### src/rtl/egress_port.sv
// egress_port: descriptor queue plus packet-buffer reader.
// Streams each frame's payload through a 2-entry flow-through FIFO.
module egress_port #(
    parameter int ADDR_W  = 10,
    parameter int DATA_W  = 32,
    parameter int LEN_W   = 10,
    parameter int Q_DEPTH = 8
) (
    input  logic                     clk,
    input  logic                     rst_n,
    input  logic                     write_req_i,
    input  logic [ADDR_W-1:0]        start_ptr_i,
    output logic                     rd_req_o,
    output logic [ADDR_W-1:0]        rd_addr_o,
    input  logic                     rd_gnt_i,
    input  logic [DATA_W-1:0]        rd_data_i,
    output logic [DATA_W-1:0]        tx_data_o,
    output logic                     tx_valid_o,
    output logic                     tx_last_o,
    input  logic                     tx_ready_i,
    output logic                     release_o,
    output logic [ADDR_W-1:0]        release_ptr_o,
    output logic                     overflow_o,
    output logic [$clog2(Q_DEPTH):0] q_count_o
);

    localparam int QW = $clog2(Q_DEPTH);
    localparam int CW = QW + 1;
    localparam logic [CW-1:0] QFULL = CW'(Q_DEPTH);

    typedef enum logic [2:0] {
        IDLE,
        HDR,
        HDR_WAIT,
        PAYLOAD,
        RELEASE
    } state_t;

    state_t r_state;
    state_t w_state_nxt;

    // descriptor queue
    logic [ADDR_W-1:0] r_q_mem [Q_DEPTH];
    logic [QW-1:0]     r_q_wr;
    logic [QW-1:0]     r_q_rd;
    logic [CW-1:0]     r_q_cnt;
    logic              r_overflow;
    logic              w_q_full;
    logic              w_q_empty;
    logic              w_enq;
    logic              w_deq;
    logic              w_drop;

    // frame read engine
    logic [ADDR_W-1:0] r_cur_ptr;
    logic [ADDR_W-1:0] r_rd_addr;
    logic [LEN_W-1:0]  r_rd_left;
    logic [LEN_W-1:0]  r_tx_left;
    logic              r_rd_pend;
    logic              w_rd_req;
    logic              w_rd_fire;
    logic              w_pay_fire;
    logic              w_release;
    logic [LEN_W-1:0]  w_hdr_len;

    // output FIFO
    logic [DATA_W-1:0] r_ob_mem [2];
    logic              r_ob_head;
    logic [1:0]        r_ob_cnt;
    logic [1:0]        w_occ;
    logic              w_ob_push;
    logic              w_ob_pop;
    logic              w_tx_valid;
    logic              w_tx_fire;
    logic              w_tx_last;
    logic [DATA_W-1:0] w_tx_data;

    // A dequeue in the same cycle frees a slot, so full+deq still accepts.
    assign w_q_full  = (r_q_cnt == QFULL);
    assign w_q_empty = (r_q_cnt == '0);
    assign w_enq     = write_req_i && (!w_q_full || w_deq);
    assign w_drop    = write_req_i && !w_enq;

    assign w_hdr_len  = rd_data_i[LEN_W-1:0];
    assign w_rd_fire  = w_rd_req && rd_gnt_i;
    assign w_pay_fire = w_rd_fire && (r_state == PAYLOAD);

    // Words still owed to the output path: buffered plus the one in flight.
    assign w_occ = r_ob_cnt + {1'b0, r_rd_pend};

    // Empty FIFO lets returning data straight through to the sink.
    assign w_tx_valid = (r_ob_cnt != 2'd0) || r_rd_pend;
    assign w_tx_data  = (r_ob_cnt != 2'd0) ? r_ob_mem[r_ob_head] : rd_data_i;
    assign w_tx_fire  = w_tx_valid && tx_ready_i;
    assign w_tx_last  = w_tx_valid && (r_tx_left == LEN_W'(1));
    assign w_ob_pop   = w_tx_fire && (r_ob_cnt != 2'd0);
    assign w_ob_push  = r_rd_pend && !((r_ob_cnt == 2'd0) && tx_ready_i);

    // Descriptor storage needs no reset; pointers define validity.
    always_ff @(posedge clk) begin
        if (w_enq) begin
            r_q_mem[r_q_wr] <= start_ptr_i;
        end
    end

    // Descriptor queue pointers, occupancy and overflow pulse.
    always_ff @(posedge clk or negedge rst_n) begin
        if (!rst_n) begin
            r_q_wr     <= '0;
            r_q_rd     <= '0;
            r_q_cnt    <= '0;
            r_overflow <= 1'b0;
        end else begin
            r_overflow <= w_drop;
            if (w_enq) begin
                r_q_wr <= r_q_wr + QW'(1);
            end
            if (w_deq) begin
                r_q_rd <= r_q_rd + QW'(1);
            end
            case ({w_enq, w_deq})
                2'b10:   r_q_cnt <= r_q_cnt + CW'(1);
                2'b01:   r_q_cnt <= r_q_cnt - CW'(1);
                default: r_q_cnt <= r_q_cnt;
            endcase
        end
    end

    // FSM state register.
    always_ff @(posedge clk or negedge rst_n) begin
        if (!rst_n) begin
            r_state <= IDLE;
        end else begin
            r_state <= w_state_nxt;
        end
    end

    // FSM next state, read request, dequeue and release strobes.
    always_comb begin
        w_state_nxt = r_state;
        w_rd_req    = 1'b0;
        w_deq       = 1'b0;
        w_release   = 1'b0;
        unique case (r_state)
            IDLE: begin
                if (!w_q_empty) begin
                    w_deq       = 1'b1;
                    w_state_nxt = HDR;
                end
            end
            HDR: begin
                w_rd_req = 1'b1;
                if (rd_gnt_i) begin
                    w_state_nxt = HDR_WAIT;
                end
            end
            HDR_WAIT: begin
                if (w_hdr_len == '0) begin
                    w_state_nxt = RELEASE;
                end else begin
                    w_state_nxt = PAYLOAD;
                end
            end
            PAYLOAD: begin
                w_rd_req = (r_rd_left != '0) && (w_occ < 2'd2);
                if (w_tx_fire && (r_tx_left == LEN_W'(1))) begin
                    w_state_nxt = RELEASE;
                end
            end
            RELEASE: begin
                w_release   = 1'b1;
                w_state_nxt = IDLE;
            end
            default: begin
                w_state_nxt = IDLE;
            end
        endcase
    end

    // Frame pointer, read address, read/tx countdowns, in-flight flag.
    always_ff @(posedge clk or negedge rst_n) begin
        if (!rst_n) begin
            r_cur_ptr <= '0;
            r_rd_addr <= '0;
            r_rd_left <= '0;
            r_tx_left <= '0;
            r_rd_pend <= 1'b0;
        end else begin
            r_rd_pend <= w_pay_fire;
            if (w_deq) begin
                r_cur_ptr <= r_q_mem[r_q_rd];
                r_rd_addr <= r_q_mem[r_q_rd];
            end
            if (r_state == HDR_WAIT) begin
                r_rd_left <= w_hdr_len;
                r_tx_left <= w_hdr_len;
                r_rd_addr <= r_cur_ptr + ADDR_W'(1);
            end else begin
                if (w_pay_fire) begin
                    r_rd_addr <= r_rd_addr + ADDR_W'(1);
                    r_rd_left <= r_rd_left - LEN_W'(1);
                end
                if (w_tx_fire) begin
                    r_tx_left <= r_tx_left - LEN_W'(1);
                end
            end
        end
    end

    // Output FIFO storage; the tail sits one past the head when occupied.
    always_ff @(posedge clk) begin
        if (w_ob_push) begin
            r_ob_mem[r_ob_head ^ r_ob_cnt[0]] <= rd_data_i;
        end
    end

    // Output FIFO head and occupancy.
    always_ff @(posedge clk or negedge rst_n) begin
        if (!rst_n) begin
            r_ob_head <= 1'b0;
            r_ob_cnt  <= 2'd0;
        end else begin
            if (w_ob_pop) begin
                r_ob_head <= ~r_ob_head;
            end
            case ({w_ob_push, w_ob_pop})
                2'b10:   r_ob_cnt <= r_ob_cnt + 2'd1;
                2'b01:   r_ob_cnt <= r_ob_cnt - 2'd1;
                default: r_ob_cnt <= r_ob_cnt;
            endcase
        end
    end

    // Data-bearing outputs read zero whenever their strobe is low.
    assign rd_req_o      = w_rd_req;
    assign rd_addr_o     = w_rd_req ? r_rd_addr : '0;
    assign tx_valid_o    = w_tx_valid;
    assign tx_data_o     = w_tx_valid ? w_tx_data : '0;
    assign tx_last_o     = w_tx_last;
    assign release_o     = w_release;
    assign release_ptr_o = w_release ? r_cur_ptr : '0;
    assign overflow_o    = r_overflow;
    assign q_count_o     = r_q_cnt;

endmodule

### config.mk
export PLATFORM = ihp-sg13g2
export DESIGN_NAME = egress_port
export DESIGN_NICKNAME = d
export VERILOG_FILES = /design/src/rtl/egress_port.sv
export SDC_FILE = /design/constraint.sdc
export NUM_CORES = 1
export LEC_CHECK = 0
export BUFFER_PORTS_ARGS = -buffer_cell sg13g2_buf_2
export CORE_MARGIN = 30
export CORE_UTILIZATION = 35
export DETAILED_ROUTE_END_ITERATION = 8
export GPL_TIMING_DRIVEN = 0
export PLACE_DENSITY_LB_ADDON = 0.3
export SETUP_SLACK_MARGIN = 0.15
export SYNTH_ARGS = -nofsm -noshare
export SYNTH_HDL_FRONTEND = slang
export SYNTH_SLANG_ARGS = --single-unit
### constraint.sdc
create_clock -name clk -period 1.35 [get_ports clk]
set_input_delay 0.135 -clock clk [delete_from_list [all_inputs] [get_ports clk]]
set_output_delay 0.135 -clock clk [all_outputs]
set_load 0.02 [all_outputs]
==> out/metrics.cfg, run 1 <==
[yosys]
syn_area_per_cell_um2=20.5
yosys_register_bits=202
yosys_warnings=1
synth_seq_area_share=0.536
synth_area_um2=18400
ys_types=37
postSynthCellCount=899

[critical_path]
critical_path.max_fanout=4
crit_path_start_kind=flop
cp.required_ns=1.22
critPathArrivalTime_ns=1.53
cp-end-kind=output port
path_class=flop to output port

[global_routing]
grt_pass1_wl_um=61200
grt_remaining_overflow=0
antenna_found_initial=0
grt_max_degree=9
grt_pass1_vias=8229
grt.total_usage=0.0627

[timing]
setup_viol=140
drv_slew=0
skew_ns=0.0102
hold_slack_ns=0.0342
period_share=1.23
setup_tns_ns=-14.62
fin_crit_ns=1.67
tightest_slew_ns=0.256
hold_viol=0
relSlewSlack=0.898
layout_setup_ws_ns=-0.315
drv_fanout=0
rsz0062_at_grt=true
achievable-frequency_mhz=600

[power]
leakage_nw=1860
p_clk_frac=0.163
p_int_mw=23.6
power_frac_seq=0.415
power_density_nw_per_um2=1210
swShare=0.262
ir_worst_vdd_mv=51.6
combPwrFrac=0.422
switchingPower_mw=8.35

[route]
dr_wl_metal4_um=509
wl_per_cell_um=31.4
num_vias=7890
drtIter0Drc=336
routed.top_layer=Metal5
route.detailed.drc=0
drt_pass1_iterations=4
routed_via_density=5.86
metal2_length_um=23200
ant_nets=0
wl_metal3_um=18600
drt-total-wl_um=42300

[die]
die_h_um=290
die_w_um=290
design.die.area_um2=83900
core-area_um2=51900
start_util=0.355
taps=0
pin_count=108
rows=60

[placed_design]
hpwlAfterDp_um=30200
gp_congestion=0.531
port_buffers=94

[clock_tree]
cts_tree=done
htree_levels=2
clockBufferDepth=3
clock_latency_ns=0.31
cts-root-buf=buf_8
clk_pin_slew_worst_paths_ns=0.03
cts_buffers=31
clock_sinks=202

[final_layout]
final_cell_mix=dfrbpq_1, mux2_1, tiehi
area_growth_pct=42.4
drive_above_1_share=0.257
num_antenna_cells=0
final_common_cell=dfrbpq_1
nets=1393

[outcome]
status=complete, but fails checks
violations=negative setup slack

[job]
maxCapViolCount=0

[hold_path]
hold_class=primary input to flop

-- state kept, by name, indices dropped and copies added (netlist names), 2 cells and up --
name       cells
q_count_o      4
r_ob_mem      64
r_q_wr         3
r_rd_addr     10
r_cur_ptr     10
r_ob_cnt       2
r_tx_left     10
r_q_rd         3
r_state        3
r_q_mem       80
r_rd_left     10
-- Yosys cell counts --
| library cell | instances | area (um^2) |
|---|---|---|
| dfrbpq_1 | 202 | 9900 |
| mux2_1 | 166 | 3010 |
| o21ai_1 | 62 | 562 |
| buf_1 | 57 | 414 |
| a21oi_1 | 50 | 454 |
| nand3_1 | 48 | 435 |
| nor2b_1 | 41 | 372 |
| nand2_1 | 40 | 290 |
| nor2_1 | 32 | 232 |
| and2_1 | 26 | 236 |
| xnor2_1 | 21 | 305 |
| mux4_1 | 20 | 762 |
| nor3_1 | 19 | 172 |
| buf_2 | 18 | 163 |
| inv_1 | 14 | 76.2 |
| a22oi_1 | 10 | 108 |
| nor4_1 | 9 | 98.0 |
| xor2_1 | 9 | 131 |
| nand2b_1 | 8 | 72.6 |
| a21o_1 | 6 | 76.2 |
| buf_4 | 6 | 87.1 |
| nand3b_1 | 5 | 63.5 |
| a221oi_1 | 4 | 58.1 |
| nand4_1 | 4 | 43.5 |
| and4_1 | 3 | 43.5 |
| or2_1 | 3 | 27.2 |
| or3_1 | 3 | 38.1 |
| buf_8 | 2 | 47.2 |
| nor3_2 | 2 | 32.7 |
| or4_1 | 2 | 29.0 |
| and2_2 | 1 | 10.9 |
| and3_1 | 1 | 12.7 |
| buf_16 | 1 | 45.4 |
| inv_4 | 1 | 10.9 |
| nor2_2 | 1 | 10.9 |
| nor2b_2 | 1 | 12.7 |
| tiehi | 1 | 7.26 |
-- area by class of cell --
| cell class | count | area [um^2] |
|---|---|---|
| clock buffer | 34 | 1430 |
| tie | 144 | 1050 |
| sequential | 202 | 9900 |
| fill | 2752 | 25700 |
| timing repair buffer | 271 | 4500 |
| inverter | 15 | 96.2 |
| multi-input combinational | 597 | 7960 |
| buffer | 84 | 1340 |
-- per-layer routing --
metal,vias to the layer above,global-route usage
Metal4,3,0
Metal1,4114,-
Metal5,-,0
Metal3,113,0.104
Metal2,3660,0.152
-- path summary, 6_finish.rpt --
kind / end / slack [ns] / startpoint / cells after the start
worst max-delay path: rd_addr_o[9] / -0.32 / r_ob_cnt[0] / 12
worst min-delay path: r_ob_mem[0][17] / 0.03 / rd_data_i[17] / 2
worst max register to register: r_rd_left[8] / -0.19 / r_ob_cnt[0] / 12
worst min register to register: r_rd_left[8] / 0.31 / r_rd_left[8] / 2
max in group asynchronous: r_q_rd[1] / 0.62 / rst_n / 4
min in group asynchronous: r_tx_left[0] / 0.16 / rst_n / 2
-- critical path, stage by stage, from the launching register on --
cell,delay [ns]
dfrbpq_2,0.20
buf_16,0.07
buf_16,0.06
and2_2,0.10
buf_8,0.07
xnor2_1,0.15
nand2_2,0.09
a21oi_2,0.08
buf_1,0.08
buf_1,0.06
buf_1,0.06
and2_2,0.12
buf_8,0.08
-- stage by stage --
| stage | std cells | area [um^2] | total power [mW] | setup WS (ns) | utilization |
|---|---|---|---|---|---|
| 2_1_floorplan | 1042 | 19600 | 19.5 | 0.0689 | - |
| 3_3_place_gp | 1136 | 20400 | 22.0 | -0.129 | 0.393 |
| 3_5_place_dp | 1199 | 20900 | 22.5 | -0.474 | 0.402 |
| 4_1_cts | 1309 | 25300 | 31.3 | -0.331 | 0.487 |
| 5_1_grt | 1347 | 26300 | 33.3 | -0.431 | 0.506 |
| 6_report | 1347 | 26300 | 31.9 | -0.315 | 0.506 |
-- kinds of logic (layout without fill, tap and decap cells) --
kind of cell	Yosys count	after routing	synth area share
muxes	186	186	0.205
DFF	202	202	0.536
and+or+nand+nor	249	249	0.121
buffers and inverters	99	404	0.0457
xor gates and xnor gates	30	30	0.0236
AOI/OAI and AO/OA	132	132	0.0682
other	1	144	0.000393
-- repair_timing --
action / 4_1_cts / 5_1_grt
hold buffers: 0 / 3
setup buffers: 76 / 35
hold endpoints to repair: 0 / 3
endpoints found under the setup margin: 245 / 253
gates resized for setup: 309 / 64
gates cloned: 0 / 0
pin swaps: 61 / 30
-- power by group through the flow --
stage / clock network (mW) / registers (mW) / logic, mW
final: 5.19 / 13.2 / 13.5
after floorplan: 0 / 12.9 / 6.52
after CTS: 5.23 / 13.2 / 12.8
after global routing: 5.47 / 13.4 / 14.4
after detailed placement: 0 / 13.3 / 9.28
after global placement: 0 / 13.2 / 8.82
Note: power is estimated with default switching activity, not from simulation.
==> run 2, diff against run 1 <==
--- a/config.mk
+++ b/config.mk
@@ -10,7 +10,8 @@
 export CORE_UTILIZATION = 35
 export DETAILED_ROUTE_END_ITERATION = 8
 export GPL_TIMING_DRIVEN = 0
-export PLACE_DENSITY_LB_ADDON = 0.3
+export PLACE_DENSITY_LB_ADDON = 0.08
+export REMOVE_ABC_BUFFERS = 1
 export SETUP_SLACK_MARGIN = 0.15
 export SYNTH_ARGS = -nofsm -noshare
 export SYNTH_HDL_FRONTEND = slang
==> constraint.sdc (replaced) <==
create_clock -name clk -period 1.3 [get_ports clk]
set_input_delay 0.13 -clock clk [delete_from_list [all_inputs] [get_ports clk]]
set_output_delay 0.13 -clock clk [all_outputs]
set_load 0.02 [all_outputs]
==> run 2 against run 1 <==
  * The run still ends with negative setup slack unresolved
  * Clock skew shrank 0.0011 ns
  * Critical path type is now flop to flop
  * Largest power group unchanged
  * Count of clock-buffer cells in the layout is the same
  * Routed wire length shrank 1.7%
==> out/metrics.cfg, run 2 (synthesized netlist as in run 1, its figures left out) <==
[timing]
achievable-frequency_mhz=643
hold_viol=0  ; unchanged
skew_ns=0.00912  ; was 0.0102 ns
drv_fanout=0  ; unchanged
hold_slack_ns=0.0303  ; was 0.0342 ns
fin_crit_ns=1.55
tightest_slew_ns=0.279  ; was 0.256 ns
setup_viol=109  ; was 140
relSlewSlack=0.889  ; was 0.898
period_share=1.20
drv_slew=0  ; unchanged
layout_setup_ws_ns=-0.254  ; was -0.315 ns
rsz0062_at_grt=true  ; unchanged
setup_tns_ns=-9.14  ; was -14.62 ns

[global_routing]
grt_max_degree=9  ; unchanged
grt_pass1_vias=7951  ; was 8229
grt_pass1_wl_um=60000  ; was 61200 um
grt.total_usage=0.0620  ; was 0.0627
grt_remaining_overflow=0  ; unchanged
antenna_found_initial=0  ; unchanged

[clock_tree]
clockBufferDepth=3  ; unchanged
clk_pin_slew_worst_paths_ns=0.03  ; about the same
clock_sinks=202  ; unchanged
cts_tree=done  ; unchanged
cts-root-buf=buf_8  ; unchanged
cts_buffers=31  ; unchanged
clock_latency_ns=0.31  ; about the same
htree_levels=2  ; unchanged

[placed_design]
dpl.cell_count=1157  ; was 1199
gp_congestion=0.519  ; was 0.531
hpwlAfterDp_um=28600  ; was 30200 um
port_buffers=107  ; was 94
pre_cts_ws_ns=-0.882  ; was -0.474 ns
place_area_um2=20400  ; was 20900 um^2

[critical_path]
path_cells=buf_8 > and2_2 > xnor2_1 > nand3_1 > buf_8 > inv_8 > buf_16 > buf_16 > nand4_1 > a221oi_1 > mux2_1  ; was buf_16 > buf_16 > and2_2 > buf_8 > xnor2_1 > nand2_2 > a21oi_2 > buf_1 > buf_1 > buf_1 > and2_2 > buf_8
critPathBufInv=5  ; was 7
cpPeakStageDelay_ns=0.20  ; about the same
cp-end-kind=flop  ; was output port
cp.required_ns=1.48  ; was 1.22 ns
critPathArrivalTime_ns=1.74  ; was 1.53 ns
path_class=flop to flop  ; was flop to output port
cp_slowest_cell=dfrbpq_2  ; unchanged
critical_path.max_fanout=8  ; was 4
crit_path_start_kind=flop  ; unchanged
path_delay_family=simple AND/OR/NAND/NOR gates  ; was buffers and inverters

[die]
die_w_um=290  ; unchanged
pin_count=108  ; unchanged
design.die.area_um2=83900  ; unchanged
die_h_um=290  ; unchanged
rows=60  ; unchanged
start_util=0.355  ; unchanged
core-area_um2=51900  ; unchanged
taps=0  ; unchanged

[route]
num_vias=7657  ; was 7890
ant_nets=0  ; unchanged
drt-total-wl_um=41600  ; was 42300 um
drtIter0Drc=324  ; was 336
routed_via_density=5.74  ; was 5.86
wl_per_cell_um=31.1  ; was 31.4 um
drt_pass1_iterations=4  ; unchanged
route.detailed.drc=0  ; unchanged

[hold_path]
hold_class=primary input to flop  ; unchanged

[final_layout]
num_antenna_cells=0  ; unchanged
largest_reg_flops=80  ; unchanged
regMostFlops=r_q_mem  ; unchanged
post-route-util=0.506  ; about the same
area_growth_pct=42.5  ; was 42.4%
final_cell_mix=dfrbpq_1, mux2_1, tiehi  ; unchanged
final_common_cell=dfrbpq_1  ; unchanged
postLayoutCellArea_um2=26300  ; about the same
drive_above_1_share=0.271  ; was 0.257
instances_no_fill=1335  ; was 1347
nets=1381  ; was 1393

[outcome]
status=complete, but fails checks  ; unchanged
violations=negative setup slack  ; unchanged

[power]
total_power_mw=33.3  ; was 31.9 mW
leakage_nw=1860  ; about the same
ir_worst_vdd_mv=11.1  ; was 51.6 mV
power_density_nw_per_um2=1270  ; was 1210 nW/um^2

[job]
maxCapViolCount=0  ; unchanged

## run 2: cell count changes in the layout (fill, tap and decap cells not counted), sizes merged
cell | before | now
buf | 386 | 365
dlygate4sd3 | 3 | 12
## run 2: timing repair
| action | in CTS | in global routing |
|---|---|---|
| setup buffers | 90 | 42 |
| hold buffers | 9 | 3 |
| setup endpoints to repair | 252 | 242 |
| endpoints found under the hold margin | 11 | 4 |
| resized for setup | 330 | 102 |
| pin swaps | 48 | 50 |
## run 2: layout make-up
cell class	count	area (um^2)
Fill cell	2798	25600
Sequential cell	202	9920
Tie cell	144	1050
Timing Repair Buffer	343	5770
Multi-Input combinational cell	597	8010
Clock buffer	34	1430
Inverter	15	111
## run 2: worst register-to-register path, stage by stage, from the launching register on
cell,delay (ns)
dfrbpq_2,0.20
buf_8,0.08
and2_2,0.11
xnor2_1,0.17
nand3_1,0.19
buf_8,0.13
inv_8,0.03
buf_16,0.07
buf_16,0.07
nand4_1,0.11
a221oi_1,0.15
mux2_1,0.12
## run 2: worst paths after layout
kind / cells after the start / endpoint / slack, ns / start
hold reg to reg: 1 / r_state[1] / 0.30 / r_state[2]
setup / recovery: 11 / r_rd_addr[6] / -0.25 / r_rd_pend
min in group asynchronous: 2 / r_ob_head / 0.21 / rst_n
hold / removal: 2 / q_count_o[2] / 0.03 / write_req_i
setup reg to reg: 11 / r_rd_addr[6] / -0.25 / r_rd_pend
max in group asynchronous: 4 / r_cur_ptr[5] / 0.64 / rst_n
## run 2: per-layer routing
| layer | track usage | routed length (um) |
|---|---|---|
| Metal5 | 0 | 0 |
| Metal4 | 0 | 213 |
| Metal3 | 0.107 | 19100 |
| Metal2 | 0.144 | 22200 |
## run 2: power breakdown
group	internal (mW)	switching (mW)
clock	3.50	1.90
combinational	8.56	5.50
sequential	12.6	1.22
==> run 3, diff against run 2 <==
--- a/config.mk
+++ b/config.mk
@@ -10,7 +10,7 @@
 export CORE_UTILIZATION = 35
 export DETAILED_ROUTE_END_ITERATION = 8
 export GPL_TIMING_DRIVEN = 0
-export PLACE_DENSITY_LB_ADDON = 0.08
+export PLACE_DENSITY = 0.64
 export REMOVE_ABC_BUFFERS = 1
 export SETUP_SLACK_MARGIN = 0.15
 export SYNTH_ARGS = -nofsm -noshare
==> constraint.sdc (replaced) <==
create_clock -name clk -period 1.3 [get_ports clk]
set_input_delay 0.065 -clock clk [delete_from_list [all_inputs] [get_ports clk]]
set_output_delay 0.065 -clock clk [all_outputs]
set_load 0.02 [all_outputs]
==> run 3 against run 2 <==
  * The flow still finishes with violations (negative setup slack)
  * Highest routed layer unchanged
  * Maximum frequency rose by 5.2%
  * Final area is 0.52% lower
  * Total power is 2.2% lower
  * Largest cell class unchanged
  * Clock skew is 0.0025 ns lower
  * Die area stayed put
  * Worst setup slack improved by 0.077 ns
  * Global-route usage about the same
  * Via count rose by 2.9%
  * Non-clock buffer count grew 11
  * Register-to-register slack improved by 0.08 ns
  * Worst hold slack got worse by 0.010 ns
==> out/metrics.cfg, run 3 (synthesized netlist as in run 1, its figures left out) <==
[power]
combPwrFrac=0.410  ; was 0.422
power_frac_seq=0.425  ; was 0.416
switchingPower_mw=8.50  ; was 8.63 mW
p_clk_frac=0.165  ; was 0.162
leakage_nw=1880  ; was 1860 nW
p_int_mw=24.1  ; was 24.7 mW
ir_worst_vdd_mv=24.9  ; was 11.1 mV
power_density_nw_per_um2=1250  ; was 1270 nW/um^2
swShare=0.261  ; was 0.259

[final_layout]
regMostFlops=r_q_mem  ; unchanged
area_growth_pct=41.7  ; was 42.5%
nFillCells=2723  ; was 2798
drive_above_1_share=0.278  ; was 0.271
final_cell_mix=dfrbpq_1, mux2_1, tiehi  ; unchanged
final_common_cell=dfrbpq_1  ; unchanged
num_antenna_cells=0  ; unchanged
postLayoutCellArea_um2=26200  ; was 26300 um^2
nets=1392  ; was 1381
multi_input_area_um2=8020  ; was 8010 um^2
largest_reg_flops=80  ; unchanged
seqCellArea_um2=9920  ; about the same

[route]
metal2_length_um=21500  ; was 22200 um
routed_via_density=5.86  ; was 5.74
wl_metal3_um=18600  ; was 19100 um
num_vias=7881  ; was 7657
ant_nets=0  ; unchanged
drtIter0Drc=424  ; was 324
drt-total-wl_um=40800  ; was 41600 um
drt_pass1_iterations=4  ; unchanged
route.detailed.drc=0  ; unchanged
wl_per_cell_um=30.3  ; was 31.1 um
dr_wl_metal4_um=735  ; was 213 um

[timing]
achievable-frequency_mhz=677  ; was 643 MHz
hold_viol=0  ; unchanged
rsz0062_at_grt=true  ; unchanged
skew_ns=0.00663  ; was 0.00912 ns
period_share=1.14  ; was 1.20
fin_crit_ns=1.48  ; was 1.55 ns
tightest_slew_ns=0.276  ; was 0.279 ns
setup_tns_ns=-5.42  ; was -9.14 ns
drv_fanout=0  ; unchanged
relSlewSlack=0.890  ; was 0.889
layout_setup_ws_ns=-0.177  ; was -0.254 ns
setup_viol=85  ; was 109
drv_slew=0  ; unchanged

[critical_path]
ff2ff_path_depth=13  ; was 11
critPathArrivalTime_ns=1.63  ; was 1.74 ns
cp.required_ns=1.46  ; was 1.48 ns
critical_path.max_fanout=4  ; was 8
cpPeakStageDelay_ns=0.19  ; was 0.20 ns
crit_path_start_kind=flop  ; unchanged
cp-end-kind=flop  ; unchanged
reg2reg_from=r_rd_left[2]  ; was r_rd_pend
reg2reg_to=r_rd_left[1]  ; was r_rd_addr[6]
path_cells=nor3_2 > nand4_1 > buf_2 > nand3_1 > buf_2 > buf_8 > inv_8 > buf_16 > buf_2 > buf_8 > and2_1 > o21ai_1 > nand3_1  ; was buf_8 > and2_2 > xnor2_1 > nand3_1 > buf_8 > inv_8 > buf_16 > buf_16 > nand4_1 > a221oi_1 > mux2_1
startpoint=r_rd_left[2]  ; was r_rd_pend
cp_slowest_cell=dfrbpq_2  ; unchanged
path_class=flop to flop  ; unchanged
r2r_setup_slack_ns=-0.18  ; was -0.25 ns
crit_top_cell=buf_2

[die]
pin_count=108  ; unchanged
design.die.area_um2=83900  ; unchanged
rows=60  ; unchanged
die_h_um=290  ; unchanged
taps=0  ; unchanged
start_util=0.355  ; unchanged
die_w_um=290  ; unchanged
core-area_um2=51900  ; unchanged

[clock_tree]
clockBufferDepth=3  ; unchanged
clock_sinks=202  ; unchanged
clock_latency_ns=0.30  ; was 0.31 ns
cts_buffers=31  ; unchanged
clk_pin_slew_worst_paths_ns=0.03  ; about the same
cts-root-buf=buf_8  ; unchanged
cts_tree=done  ; unchanged
htree_levels=2  ; unchanged

[outcome]
status=complete, but fails checks  ; unchanged
violations=negative setup slack  ; unchanged

[global_routing]
grt.total_usage=0.0616  ; was 0.0620
grt_remaining_overflow=0  ; unchanged
grt_pass1_vias=8318  ; was 7951
grt_pass1_wl_um=60800  ; was 60000 um
antenna_found_initial=0  ; unchanged
grt_max_degree=9  ; unchanged

[placed_design]
gp_congestion=0.539  ; was 0.519
hpwlAfterDp_um=28300  ; was 28600 um
port_buffers=107  ; unchanged
place_area_um2=20300  ; was 20400 um^2

[hold_path]
hold_path.startpoint=start_ptr_i[1]  ; was write_req_i
hold_class=primary input to flop  ; unchanged
whs_endpoint=r_q_mem[2][1]  ; was q_count_o[2]
min_path_cells=2  ; unchanged

[job]
maxCapViolCount=0  ; unchanged

==> run 3: changes by cell type in the layout (fill, tap and decap cells not counted), moves of 5 or more <==
cell | previous run | this run
dlygate4sd3_1 | 12 | 37
and2_2 | 6 | 17
and2_1 | 21 | 10
buf_2 | 112 | 127
buf_16 | 68 | 57
buf_1 | 87 | 70
buf_8 | 94 | 89
==> run 3: power by group through the flow <==
stage	logic [mW]	registers, mW	clock network, mW
6_report	13.4	13.8	5.37
5_1_grt	14.3	14.1	5.65
3_3_place_gp	7.78	14.3	0
2_1_floorplan	5.89	13.8	0
3_5_place_dp	8.94	13.8	0
4_1_cts	12.2	13.8	5.40
==> run 3: how the worst max path moves through the flow <==
stage          slack (ns)  cells past startpoint               to
6_report            -0.18                     13     r_rd_left[1]
5_1_grt             -0.27                     13     r_rd_left[1]
4_1_cts             -0.15                     12     r_rd_addr[6]
3_5_place_dp        -0.88                     12     r_rd_addr[6]
3_3_place_gp        -1.58                      3  r_ob_mem[1][28]
2_1_floorplan       -0.77                      3   r_ob_mem[0][0]
==> run 3: worst max-delay path: cells and delay by family (launching register included) <==
kind                   cells  cell delay, ns
AO/OA/AOI/OAI              1            0.12
buffers and inverters      7            0.54
flip-flops                 1            0.19
AND/OR/NAND/NOR            5            0.49
==> run 3: layer usage <==
metal / track usage / vias to the layer above / part of all wire
Metal1: - / 4103 / -
Metal2: 0.147 / 3673 / 0.53
Metal3: 0.103 / 105 / 0.46
Metal4: 0.000706 / 0 / 0.018
Metal5: 0 / - / 0
==> run 3: cell type report <==
type	instances	share of cell area
sequential	202	0.379
multi-input combinational	597	0.307
timing repair buffer	354	0.215
clock buffer	34	0.0548
tie	144	0.0400
inverter	15	0.00375
==> run 3: stage by stage <==
step	hold WS [ns]	std cells	util	setup WS [ns]	total power, mW
floorplan	0.137	958	-	-0.767	19.7
global placement	0.268	1065	0.379	-1.58	22.1
detailed placement	0.270	1151	0.391	-0.885	22.8
CTS	0.000775	1304	0.482	-0.152	31.5
global route	0.00185	1346	0.504	-0.271	34.0
finish	0.0200	1346	0.504	-0.177	32.6
==> run 3: timing repair <==
item,in CTS,in global routing
hold endpoints to repair,75,3
pin swaps,55,42
endpoints found under the setup margin,250,249
hold buffers,35,2
resized for setup,318,97
setup buffers,84,40
